**src/rtl/vga_pkg.sv**
```systemverilog
// Shared VGA timing constants (640x480@60 on a 25.175 MHz pixel clock) and sync polarity encoding.
package vga_pkg;

    localparam int VGA_H_ACTIVE = 640;
    localparam int VGA_H_FP     = 16;
    localparam int VGA_H_SYNC   = 96;
    localparam int VGA_H_BP     = 48;

    localparam int VGA_V_ACTIVE = 480;
    localparam int VGA_V_FP     = 10;
    localparam int VGA_V_SYNC   = 2;
    localparam int VGA_V_BP     = 33;

    typedef enum logic {
        SYNC_NEG = 1'b0,
        SYNC_POS = 1'b1
    } syncPol_t;

endpackage

```
**src/rtl/vga_axis_counter.sv**
```systemverilog
// One timing axis: a wrapping up-counter that decodes the visible region and the sync window.
// The segment order along the axis is active, front porch, sync, back porch.
module vga_axis_counter #(
    parameter int TOTAL  = 800,
    parameter int ACTIVE = 640,
    parameter int FP     = 16,
    parameter int SYNC   = 96,
    parameter int W      = $clog2(TOTAL)
) (
    input  logic         clk25175KHz,
    input  logic         reset,
    input  logic         advance,
    output logic [W-1:0] count,
    output logic         wrap,
    output logic         active,
    output logic         syncC
);

    localparam logic [W-1:0] LAST    = W'(TOTAL - 1);
    localparam logic [W-1:0] ACT_END = W'(ACTIVE);
    localparam logic [W-1:0] SYNC_LO = W'(ACTIVE + FP);
    localparam logic [W-1:0] SYNC_HI = W'(ACTIVE + FP + SYNC);

    always_ff @(posedge clk25175KHz) begin
        if (reset) begin
            count <= '0;
        end else if (advance) begin
            count <= wrap ? '0 : count + 1'b1;
        end
    end

    always_comb begin
        wrap   = (count == LAST);
        active = (count < ACT_END);
        syncC  = (count >= SYNC_LO) && (count < SYNC_HI);
    end

endmodule

```
**src/rtl/vga_timing_gen.sv**
```systemverilog
// Full-frame VGA timing generator: pixel coordinates for the pixel source, plus colour and
// syncs registered together so they reach the DAC/pins on the same clock edge.
module vga_timing_gen
    import vga_pkg::*;
#(
    parameter int   H_ACTIVE   = VGA_H_ACTIVE,
    parameter int   H_FP       = VGA_H_FP,
    parameter int   H_SYNC     = VGA_H_SYNC,
    parameter int   H_BP       = VGA_H_BP,
    parameter int   V_ACTIVE   = VGA_V_ACTIVE,
    parameter int   V_FP       = VGA_V_FP,
    parameter int   V_SYNC     = VGA_V_SYNC,
    parameter int   V_BP       = VGA_V_BP,
    parameter logic H_SYNC_POL = SYNC_NEG,
    parameter logic V_SYNC_POL = SYNC_NEG,
    parameter int   COLOR_W    = 1,
    localparam int  H_TOTAL    = H_ACTIVE + H_FP + H_SYNC + H_BP,
    localparam int  V_TOTAL    = V_ACTIVE + V_FP + V_SYNC + V_BP,
    localparam int  HW         = $clog2(H_TOTAL),
    localparam int  VW         = $clog2(V_TOTAL)
) (
    input  logic               clk25175KHz,
    input  logic               reset,
    input  logic [COLOR_W-1:0] redIn,
    input  logic [COLOR_W-1:0] greenIn,
    input  logic [COLOR_W-1:0] blueIn,
    output logic [HW-1:0]      x,
    output logic [VW-1:0]      y,
    output logic               pixelReq,
    output logic               lineStart,
    output logic               frameStart,
    output logic [COLOR_W-1:0] redOut,
    output logic [COLOR_W-1:0] greenOut,
    output logic [COLOR_W-1:0] blueOut,
    output logic               hSync,
    output logic               vSync,
    output logic               activeOut
);

    generate
        if (H_ACTIVE < 1 || H_FP < 1 || H_SYNC < 1 || H_BP < 1 ||
            V_ACTIVE < 1 || V_FP < 1 || V_SYNC < 1 || V_BP < 1 || COLOR_W < 1) begin : gBadParam
            $error("vga_timing_gen: every timing parameter and COLOR_W must be at least 1");
        end
    endgenerate

    logic [HW-1:0] hcnt;
    logic [VW-1:0] vcnt;
    logic          hWrap;
    logic          hActive;
    logic          vActive;
    logic          hSyncC;
    logic          vSyncC;
    logic          visC;

    vga_axis_counter #(
        .TOTAL  (H_TOTAL),
        .ACTIVE (H_ACTIVE),
        .FP     (H_FP),
        .SYNC   (H_SYNC),
        .W      (HW)
    ) uHoriz (
        .clk25175KHz (clk25175KHz),
        .reset       (reset),
        .advance     (1'b1),
        .count       (hcnt),
        .wrap        (hWrap),
        .active      (hActive),
        .syncC       (hSyncC)
    );

    // Lines advance only when the horizontal counter rolls over.
    vga_axis_counter #(
        .TOTAL  (V_TOTAL),
        .ACTIVE (V_ACTIVE),
        .FP     (V_FP),
        .SYNC   (V_SYNC),
        .W      (VW)
    ) uVert (
        .clk25175KHz (clk25175KHz),
        .reset       (reset),
        .advance     (hWrap),
        .count       (vcnt),
        .wrap        (),
        .active      (vActive),
        .syncC       (vSyncC)
    );

    always_comb begin
        visC       = hActive & vActive;
        x          = hcnt;
        y          = vcnt;
        pixelReq   = visC;
        lineStart  = (hcnt == '0) & ~reset;
        frameStart = (hcnt == '0) & (vcnt == '0) & ~reset;
    end

    // Blanking forces colour to zero so nothing the source drives off-screen reaches the DAC.
    always_ff @(posedge clk25175KHz) begin
        if (reset) begin
            redOut    <= '0;
            greenOut  <= '0;
            blueOut   <= '0;
            hSync     <= ~H_SYNC_POL;
            vSync     <= ~V_SYNC_POL;
            activeOut <= 1'b0;
        end else begin
            redOut    <= visC ? redIn   : '0;
            greenOut  <= visC ? greenIn : '0;
            blueOut   <= visC ? blueIn  : '0;
            hSync     <= hSyncC ? H_SYNC_POL : ~H_SYNC_POL;
            vSync     <= vSyncC ? V_SYNC_POL : ~V_SYNC_POL;
            activeOut <= visC;
        end
    end

endmodule

```
**config.mk**
```make
export PLATFORM = asap7
export DESIGN_NAME = vga_timing_gen
export DESIGN_NICKNAME = d
export VERILOG_FILES = /design/src/rtl/vga_pkg.sv /design/src/rtl/vga_axis_counter.sv /design/src/rtl/vga_timing_gen.sv
export SDC_FILE = /design/constraint.sdc
export NUM_CORES = 1
export LEC_CHECK = 0
export ABC_AREA = 1
export BUFFER_PORTS_ARGS = -buffer_cell BUFx4_ASAP7_75t_R
export CAP_MARGIN = 20
export CORE_MARGIN = 1.2
export CORE_UTILIZATION = 55
export CORNER = BC
export DETAILED_ROUTE_END_ITERATION = 10
export GPL_TIMING_DRIVEN = 0
export PLACE_DENSITY_LB_ADDON = 0.12
export SLEW_MARGIN = 20
export SYNTH_ARGS = -nofsm -noshare
export SYNTH_HDL_FRONTEND = slang
export SYNTH_SLANG_ARGS = --single-unit
```
**constraint.sdc**
```tcl
# times in ps, capacitances in fF
create_clock -name clk25175KHz -period 251 [get_ports clk25175KHz]
set_input_delay 37.65 -clock clk25175KHz [delete_from_list [all_inputs] [get_ports clk25175KHz]]
set_output_delay 37.65 -clock clk25175KHz [all_outputs]
set_load 1 [all_outputs]
```
**After elaboration in Yosys (flattened, before gate mapping)**

Index checks and enable logic that the tools add are counted.

- Register bits after elaboration: 26
- Latch bits: 0
- RAM bits: 0
- ROM bits: 0
- Input port bits: 5
- Output and inout port bits: 29
- Memories kept: 0

- Add/subtract/negate cells: 2
- Multiply operators: 0
- Div/mod/pow operators: 0
- $lt $le $gt $ge: 6
- Equal/unequal tests: 2
- Shift operators: 0
- Muxes and demuxes: 3
- Bitwise operators: 6
- Reductions and logical operators: 6

Operator list:

| cell | number |
|---|---|
| adder 10 x 1 -> 10 bit (second input constant) | 2 |
| == test 10 bit (second input constant) | 2 |
| logical NOT 10 bit | 2 |
| less-than comparator 10 bit (second input constant) | 2 |
| less-than comparator 10 x 9 -> 1 bit (second input constant) | 2 |
| greater-or-equal comparator 10 bit (second input constant) | 1 |
| greater-or-equal comparator 10 x 9 -> 1 bit (second input constant) | 1 |
| two-way mux 10 bit | 1 |
| bitwise AND 1 bit | 4 |
| OR reduction 2 bit | 2 |
| logical AND 1 bit | 2 |
| two-way mux 1 bit | 2 |
| NOT 1 bit | 2 |

**Longest topological paths before layout**

Gate-level depths: netlist (run 1).

- Depth in word-level cells: 4
- Gate-level depth with buffers: 9
- Gate-level depth less buffers: 8

**By module**

A second synthesis (run 1) with hierarchy kept.

- Cell total of the unflattened synthesis: 197
- Area, all modules: 23.576 um^2

By module, submodules not included:

| module | times used | cells an instance | area each (um^2) |
|---|---|---|---|
| vga_axis_counter at uVert | 1 | 79 | 9.885 |
| vga_axis_counter at uHoriz | 1 | 75 | 8.646 |
| vga_timing_gen | 1 | 43 | 5.045 |

**Worst setup path before layout (run 1)**

OpenSTA, ideal clock, no wires.

- Kind: register to register
- Start: register uHoriz.count[0]
- End: register uHoriz.count[5]
- Setup time: 15.1 ps
- Data arrival time: 175.9 ps
- Slack: 59.9 ps
- Cell stages (with the launch flop): 10
- Buffers on the path: 1
- Clock period less this slack: 191.1 ps
- Cells stage by stage: DFFHQNx1 > NOR2x2 > NAND2x2 > NOR2x2 > NAND2x2 > NOR2x2 > INVx4 > NAND2x2 > BUFx12f > AOI21x1

- Word-level cells in the longest chain between the ends: 2

RTL lines:

| item | RTL line | source |
|---|---|---|
| start: declaration | vga_axis_counter.sv:13 | `output logic [W-1:0] count,` |
| start signal: assignment | vga_axis_counter.sv:28 | `count <= wrap ? '0 : count + 1'b1;` |
| branches (longest 2 deep; another with adder 10 x 1 -> 10 bit) | n/a |  |

Several ways; the timed one is not identified.
A chain may end at the register's enable or synchronous reset.

**Worst setup path after layout (run 1)**

- Start: register uVert.count[6]
- End: output pixelReq

- Word-level cells in the longest chain between the ends: 2

RTL lines:

| item | RTL line | source |
|---|---|---|
| start: declaration | vga_axis_counter.sv:13 |  |
| start signal: assignment | vga_axis_counter.sv:28 |  |
| less-than comparator 10 x 9 -> 1 bit | vga_axis_counter.sv:34 | `active = (count < ACT_END);` |
| bitwise AND 1 bit | vga_timing_gen.sv:90 | `visC = hActive & vActive;` |
| end: declaration | vga_timing_gen.sv:29 | `output logic pixelReq,` |

Every way passes these cells.

==> impl_metrics.ini, run 1 <==
[status]
status = complete, no violations

[timing]
setup_violations = 0
max_freq_mhz = 4260
grt_setup_unrepaired = no
final_max_slew_viol_count = 0
fin_crit_sh_pct = 93.6
finalHoldWorstSlack_ps = 13.6
hold_violations = 0
fin_skew_ps = 3.47
post-route-min-period_ps = 235
worst_slew_pin_slew_ps = 46.2
relSlewSlack_pct = 85.6
setup-tns-final_ps = 0

[route]
drc = 0
vias = 1455
vias_per_cell = 5.64
drt_first_pass_iters = 2
drt_iter0_drc = 5
routedWlPerCell_microns = 1.41
ant_nets = 0
drt-total-wl_microns = 363

[clock_tree]
clk_pin_slew_ps = 32
cts.hold.buffers_added = 0
clock_sinks = 26
insertion_delay_ps = 37
cts_buffers = 3
post-cts-setup-buffer-count = 0
cts_root_buf = BUFx2
htreeDepth = 1
cts_tree = done
cts.path.max_buffers = 2
cts_resized = 0

[final_layout]
stdcell_area_sq_um = 26.2
syn_to_final_growth_pct = 22.8
nets = 221
layout_common_cells = 34 x INVx1, 33 x BUFx4, 26 x NOR2x1, 26 x NAND2x1, 26 x DFFHQNx1
drive_above_1_share_pct = 28.5
final_common_cell = INVx1
diodes = 0

[place]
routabilityCongestion = 0.490
dpl-instance-area_sq_um = 26.0
io_buffers = 33
hpwl_microns = 298

[die]
die_y_microns = 8.63
rows = 22
coreArea_sq_um = 36.6
start_util_pct = 58.3
die_area_sq_um = 74.4
die_x_microns = 8.63
ios = 34

[global_route]
grt_max_degree = 14
grt_overflow = 0
grt_pass1_vias = 1490
grt_pass1_wl_microns = 637
grt_usage_pct = 6.27

[critical_path]
crit_fanout = 5
cpPeakStageDelay_ps = 56
cp_slowest_cell = DFFHQNx1
cp_cell_sequence = NOR2x1 > NAND3x1 > AND4x1 > BUFx2 > BUFx4
crit_arrival_ps = 197
startpoint_type = register
timing.rr.start = uHoriz.count[0]$_SDFF_PP0_
crit_required_ps = 213
crit_end = pixelReq
crit_cells = 5
critPathTopFamily = simple AND/OR/NAND/NOR gates
reg2regPathDepth = 9
rr_endpoint = uVert.count[2]$_SDFFE_PP0P_
r2r_slack_ps = 44
setup.worst_path.end_class = primary output
worst-path-buf-inv = 2
path_class = register to primary output
setup.worst_path.start = uVert.count[6]$_SDFFE_PP0P_

[logic_synthesis]
ys_ff_latch = 26
synth.distinct_cells = 22
ys_seq_area_share_pct = 35.5
syn_nets = 183
synth_area_sq_um = 21.3
syn_area_per_cell_sq_um = 0.120
synthCells = 178
yosys_warnings = 1

[power_and_ir_drop]
leakagePower_nw = 17.2
p_per_area_nw_per_um2 = 9600
power_mw = 0.252
peakVddDrop_mv = 2.86

[job]
max_cap_viol_count = 0

[hold_path]
holdCritPathClass = input pin to register
min_from = greenIn
-- through the flow --
stage / utilization, % / instances / worst slack, ps
final: 71.7 / 258 / 16.2
after global routing: 71.7 / 258 / 7.24
after CTS: 71.7 / 258 / 15.3
after detailed placement: 71.1 / 255 / 47.0
after global placement: 71.1 / 255 / 48.0
after floorplan: - / 178 / 59.9
-- logic make-up (layout without fill, tap and decap cells) --
logic type,after synthesis,after routing,share of synthesized area (%)
and+or+nand+nor,83,83,38.4
buffers and inverters,40,76,9.98
DFF,26,26,35.5
AOI/OAI and AO/OA,25,25,13.1
xor gates and xnor gates,4,4,3.01
-- how the worst min path moves through the flow --
stage,to,slack [ps],depth (start not counted)
6_report,greenOut$_SDFF_PP0_,14,2
5_1_grt,greenOut$_SDFF_PP0_,13,2
4_1_cts,greenOut$_SDFF_PP0_,14,2
3_5_place_dp,uVert.count[8]$_SDFFE_PP0P_,53,3
3_3_place_gp,uVert.count[7]$_SDFFE_PP0P_,53,3
2_1_floorplan,blueOut$_SDFF_PP0_,38,1
-- synthesized netlist by cell type --
master,count,share of area [%]
AOI21x1,14,7.7
OAI21x1,6,3.3
INVx2,1,0.27
AO21x1,4,1.6
AND4x1,1,0.48
INVx1,34,7.0
NAND2x1,26,11
BUFx2,2,0.68
DFFHQNx1,26,36
OR4x1,5,2.4
NOR2x1,26,11
NAND3x1,2,1.5
AND3x1,4,1.6
XOR2x2,4,3.0
BUFx12f,1,1.2
AND2x2,2,0.82
NOR2x2,9,6.2
NAND2x2,3,2.1
OA21x2,1,0.48
BUFx3,1,0.41
INVx4,1,0.41
OR3x1,5,2.1
-- registers in the layout (all words and copies together) (netlist names) --
register	count
vSync	1
redOut	1
activeOut	1
uHoriz.count	10
uVert.count	10
greenOut	1
blueOut	1
hSync	1
-- per-layer routing --
layer	vias to the layer above	global-route usage (%)	wire length, microns	part of all wire (%)
M3	56	12.7	173	48
M1	614	-	-	-
M2	769	13.3	149	41
M7	-	0	0	0
M6	0	0	0	0
M4	16	2.38	26	7.2
M5	0	2.08	13	3.6
-- cell type report --
type	instances	area (sq um)
buffer	4	0.496
clock buffer	3	0.219
fill	206	10.4
inverter	36	1.63
multi-input combinational	112	11.6
sequential	26	7.58
tap	44	1.28
timing repair buffer	33	3.37
-- power by group --
part,internal [mW],total (mW),switching (mW)
logic,0.0155,0.0298,0.0142
clock network,0.0165,0.0623,0.0458
registers,0.157,0.160,0.00222
total,0.189,0.252,0.0623
Note: power is estimated with default switching activity, not from simulation.
==> inputs of run 2 (changes only) <==
- ABC_AREA: 1 -> default
- CORE_UTILIZATION: 55 -> 53
==> impl_metrics.ini, run 2 <==
[status]
status = complete, no violations

[die]
die_area_sq_um = 68.8
die_x_microns = 8.30
coreArea_sq_um = 33.1
start_util_pct = 55.7
die_y_microns = 8.30
rows = 21
ios = 34

[clock_tree]
post-cts-setup-buffer-count = 0
clk_pin_slew_ps = 30
cts_resized = 0
htreeDepth = 1
insertion_delay_ps = 36
clock_sinks = 26
cts_root_buf = BUFx2
cts_tree = done
cts.hold.buffers_added = 0
cts.path.max_buffers = 2
cts_buffers = 3

[route]
vias_per_cell = 6.05
routedWlPerCell_microns = 1.57
top_layer = M5
wl_m4_microns = 29
drt_iter0_drc = 26
vias = 1355
drt_first_pass_iters = 3
wl_m3_microns = 180
wl_m2_microns = 128
ant_nets = 0
drc = 0
drt-total-wl_microns = 351

[critical_path]
crit_fanout = 8
setup.worst_path.end_class = primary output
cp_slowest_cell = DFFHQNx1
cpPeakStageDelay_ps = 42
critPathTopFamily = simple AND/OR/NAND/NOR gates
crit_required_ps = 213
cp_cell_sequence = BUFx4f > NAND3x1 > INVx1 > AND5x1 > AND4x1 > BUFx4
startpoint_type = register
path_class = register to primary output
crit_arrival_ps = 193
worst-path-buf-inv = 3

[logic_synthesis]
synth_top_area_cell = DFFHQNx1
ys_seq_area_share_pct = 41.1
ys_ff_latch = 26
synthTopCellsByArea = DFFHQNx1 41%, INVx1 6.9%, AND3x1 5.7%, AND2x2 4.3%, OAI21x1 3.8%
synthAdderAreaFrac_pct = 0
synth-async-reset-ratio_pct = 0
yosysTopAreaCellShare_pct = 41.1
yosysMostFrequentCell = INVx1
synth-compound-area-share_pct = 9.81
synthSimpleGateAreaFrac_pct = 34.4
syn_area_per_cell_sq_um = 0.125
synth_xor_area_share_pct = 3.56
synth_top_cells_by_count = 29 x INVx1, 26 x DFFHQNx1, 12 x AND3x1
syn_nets = 152
synth_area_sq_um = 18.4
synth.distinct_cells = 31
yosys_warnings = 1
synthFlopType = DFFHQNx1
synth_comb_area_leader = simple AND/OR/NAND/NOR gates
synthCells = 147

[timing]
setup-tns-final_ps = 0
post-route-min-period_ps = 231
fin_skew_ps = 3.33
fin_crit_sh_pct = 91.9
grt_setup_unrepaired = no
max_freq_mhz = 4340
finalHoldWorstSlack_ps = 10.5
final_max_slew_viol_count = 0
relSlewSlack_pct = 85.5
hold_violations = 0
setup_violations = 0
worst_slew_pin_slew_ps = 46.5

[power_and_ir_drop]
peakVddDrop_mv = 8.33
p_per_area_nw_per_um2 = 10500
leakagePower_nw = 15.8

[final_layout]
final_common_cell = BUFx4
stdcell_area_sq_um = 23.1
diodes = 0
layout_common_cells = 32 x BUFx4, 29 x INVx1, 26 x DFFHQNx1
fin_util_pct = 70.0
nets = 189
drive_above_1_share_pct = 36.8
syn_to_final_growth_pct = 25.6
reg_top3 = uHoriz.count x10, uVert.count x10

[global_route]
grt_usage_pct = 6.57
grt_pass1_vias = 1311
grt_pass1_wl_microns = 576
grt_max_degree = 14
grt_overflow = 0

[place]
hpwl_microns = 278
io_buffers = 32
routabilityCongestion = 0.472
dpl-instance-area_sq_um = 22.9

[hold_path]
holdCritPathClass = input pin to register

[job]
max_cap_viol_count = 0
==> run 2: cell count changes after synthesis, sizes merged, moves of 4 or more <==
cell and delta:
NOR2 -30, NAND2 -24, AOI21 -14, AND3 +11, AND2 +7, INV -7, OR2 +4, OR3 +4
==> run 2: final timing paths <==
| check | to | depth (start not counted) | slack [ps] | startpoint |
|---|---|---|---|---|
| worst max register to register | uVert.count[6]$_SDFFE_PP0P_ | 6 | 57 | uHoriz.count[4]$_SDFF_PP0_ |
| worst min-delay path | uVert.count[3]$_SDFFE_PP0P_ | 2 | 11 | reset |
| worst min register to register | uHoriz.count[8]$_SDFF_PP0_ | 2 | 54 | uHoriz.count[8]$_SDFF_PP0_ |
| worst max-delay path | frameStart | 6 | 20 | uHoriz.count[6]$_SDFF_PP0_ |
==> run 2: metrics by stage <==
stage	cells	total power, mW	worst slack, ps
2_1_floorplan	147	0.179	61.6
3_3_place_gp	221	0.189	51.2
3_5_place_dp	221	0.190	51.3
4_1_cts	224	0.245	20.2
5_1_grt	224	0.249	12.4
6_report	224	0.244	20.5
==> run 2: per-layer routing <==
layer / track usage [%] / vias to the layer above
M1: - / 558
M2: 12.8 / 692
M3: 14.2 / 84
M4: 3.02 / 21
M5: 1.88 / 0
M6: 0 / 0
M7: 0 / -
==> run 2: layout make-up <==
cell class	instances	area, sq um
Buffer	7	0.773
Clock buffer	3	0.219
Fill cell	201	9.93
Inverter	29	1.27
Multi-Input combinational cell	85	8.81
Sequential cell	26	7.58
Tap cell	42	1.22
Timing Repair Buffer	32	3.27
==> run 2: power by group <==
| part | internal [mW] | switching (mW) | total, mW |
|---|---|---|---|
| registers | 0.158 | 0.00250 | 0.160 |
| clock network | 0.0165 | 0.0437 | 0.0602 |
| logic | 0.0147 | 0.00855 | 0.0232 |
==> run 2: cell families (layout without fill, tap and decap cells) <==
| family | Yosys count | in the layout |
|---|---|---|
| xor gates and xnor gates | 4 | 4 |
| AOI/OAI and AO/OA | 15 | 15 |
| DFF | 26 | 26 |
| buffers and inverters | 36 | 71 |
| and+or+nand+nor | 66 | 66 |
==> inputs of run 3 (changes only) <==
- CORE_UTILIZATION: 53 -> 58
- clock period: 251 -> 270 ps (I/O delays scaled with it)
==> impl_metrics.ini, run 3 (same netlist as run 2, synthesis figures left out) <==
[global_route]
use_m3_pct = 13.7
m2_usage_pct = 14.5
grt_overflow = 0
grt_usage_pct = 6.85
grt_pass1_wl_microns = 593
use_m4_pct = 2.48
grt.busiest_layer = M2
grt_max_degree = 16
grt_pass1_vias = 1328

[critical_path]
crit_arrival_ps = 199
r2r_slack_ps = 71
cp_slowest_cell = DFFHQNx1
cpPeakStageDelay_ps = 42
crit_fanout = 8
rr_endpoint = uVert.count[6]$_SDFFE_PP0P_
startpoint_type = register
timing.rr.start = uHoriz.count[4]$_SDFF_PP0_
worst-path-buf-inv = 3
reg2regPathDepth = 6
cp_cell_sequence = BUFx4f > NAND3x1 > INVx1 > AND5x1 > AND4x1 > BUFx4
path_class = register to primary output
crit_end = frameStart
crit_cells = 6
crit_required_ps = 230
critPathTopFamily = simple AND/OR/NAND/NOR gates
setup.worst_path.end_class = primary output
setup.worst_path.start = uHoriz.count[6]$_SDFF_PP0_

[place]
routabilityCongestion = 0.469
hpwl_microns = 274
dp.cells = 219
io_buffers = 32

[final_layout]
diodes = 0
drive_above_1_share_pct = 37.2
final_common_cell = BUFx4
fin_cells = 223
reg_top3 = uHoriz.count x10, uVert.count x10
nets = 189
syn_to_final_growth_pct = 25.6
layout_common_cells = 32 x BUFx4, 29 x INVx1, 26 x DFFHQNx1

[power_and_ir_drop]
power.internal_mw = 0.178
p_per_area_nw_per_um2 = 10200
peakVddDrop_mv = 5.83
p_switching_mw = 0.0578
p_seq_share_pct = 63.2
leakagePower_nw = 15.9
combPwrFrac_pct = 9.2
swShare_pct = 24.5
power_frac_clock_pct = 27.6

[clock_tree]
insertion_delay_ps = 39
cts_buffers = 3
clock_sinks = 26
post-cts-setup-buffer-count = 0
clk_pin_slew_ps = 35
htreeDepth = 1
cts_root_buf = BUFx2
cts.path.max_buffers = 2
cts.hold.buffers_added = 0
cts_resized = 0
cts_tree = done

[route]
routedWlPerCell_microns = 1.58
drc = 0
drt_iter0_drc = 35
ant_nets = 0
drt_first_pass_iters = 3
vias_per_cell = 6.21
drt-total-wl_microns = 352
vias = 1385

[die]
die_y_microns = 8.04
ios = 34
coreArea_sq_um = 30.0
start_util_pct = 61.4
rows = 20
die_area_sq_um = 64.6
die_x_microns = 8.04

[timing]
grt_setup_unrepaired = no
final_max_slew_viol_count = 0
post-route-min-period_ps = 239
setup-tns-final_ps = 0
relSlewSlack_pct = 85.6
fin_skew_ps = 3.07
fin_crit_sh_pct = 88.7
worst_slew_pin_slew_ps = 46.0
hold_violations = 0
max_freq_mhz = 4180
setup_violations = 0

[hold_path]
holdCritPathClass = input pin to register

[job]
max_cap_viol_count = 0

[status]
status = complete, no violations
run 3: worst min path at each step:
stage                           startpoint                           to  slack (ps)  cells past startpoint
2_1_floorplan                       blueIn           blueOut$_SDFF_PP0_          43                      1
3_3_place_gp   uVert.count[4]$_SDFFE_PP0P_  uVert.count[4]$_SDFFE_PP0P_          50                      2
3_5_place_dp   uVert.count[4]$_SDFFE_PP0P_  uVert.count[4]$_SDFFE_PP0P_          51                      2
4_1_cts                              reset  uVert.count[3]$_SDFFE_PP0P_          11                      2
5_1_grt                              reset  uVert.count[3]$_SDFFE_PP0P_          10                      2
6_report                             reset  uVert.count[3]$_SDFFE_PP0P_          10                      2
run 3: worst register-to-register path, delay by kind of cell (launching register included):
| kind | cells | stage delay [ps] |
|---|---|---|
| simple gates | 3 | 91 |
| flops | 1 | 54 |
| compound gates | 1 | 11 |
| buf+inv | 2 | 36 |
run 3: power groups by stage:
stage	registers (mW)	logic (mW)	clock network, mW
floorplan	0.154	0.0124	0
global placement	0.154	0.0216	0
detailed placement	0.155	0.0218	0
CTS	0.149	0.0218	0.0646
global route	0.149	0.0227	0.0685
finish	0.149	0.0216	0.0651
run 3: layout make-up:
| type | instances | area, sq um |
|---|---|---|
| fillers | 167 | 6.88 |
| flip-flops and latches | 26 | 7.58 |
| clock inverters | 1 | 0.0729 |
| well taps | 40 | 1.17 |
| clock buffers | 3 | 0.219 |
| inverters | 29 | 1.27 |
| repair buffers | 32 | 3.27 |
| plain buffers | 7 | 0.773 |
| multi-input cells | 85 | 8.81 |
run 3: per-stage QoR:
stage	setup WS (ps)	util (%)	power, mW	hold WS, ps	area [sq um]
final	30.5	77.1	0.236	10.3	23.2
after global routing	22.2	77.1	0.240	9.64	23.2
after CTS	32.2	77.1	0.235	10.6	23.2
after detailed placement	63.0	76.1	0.176	51.3	22.9
after global placement	64.8	76.1	0.176	50.2	22.9
after floorplan	80.6	-	0.167	43.4	18.4
run 3: routing by layer:
layer | routed length (microns) | part of all wire (%)
M6 | 0 | 0
M2 | 139 | 39
M4 | 24 | 6.8
M3 | 171 | 49
M5 | 16 | 4.5
M7 | 0 | 0
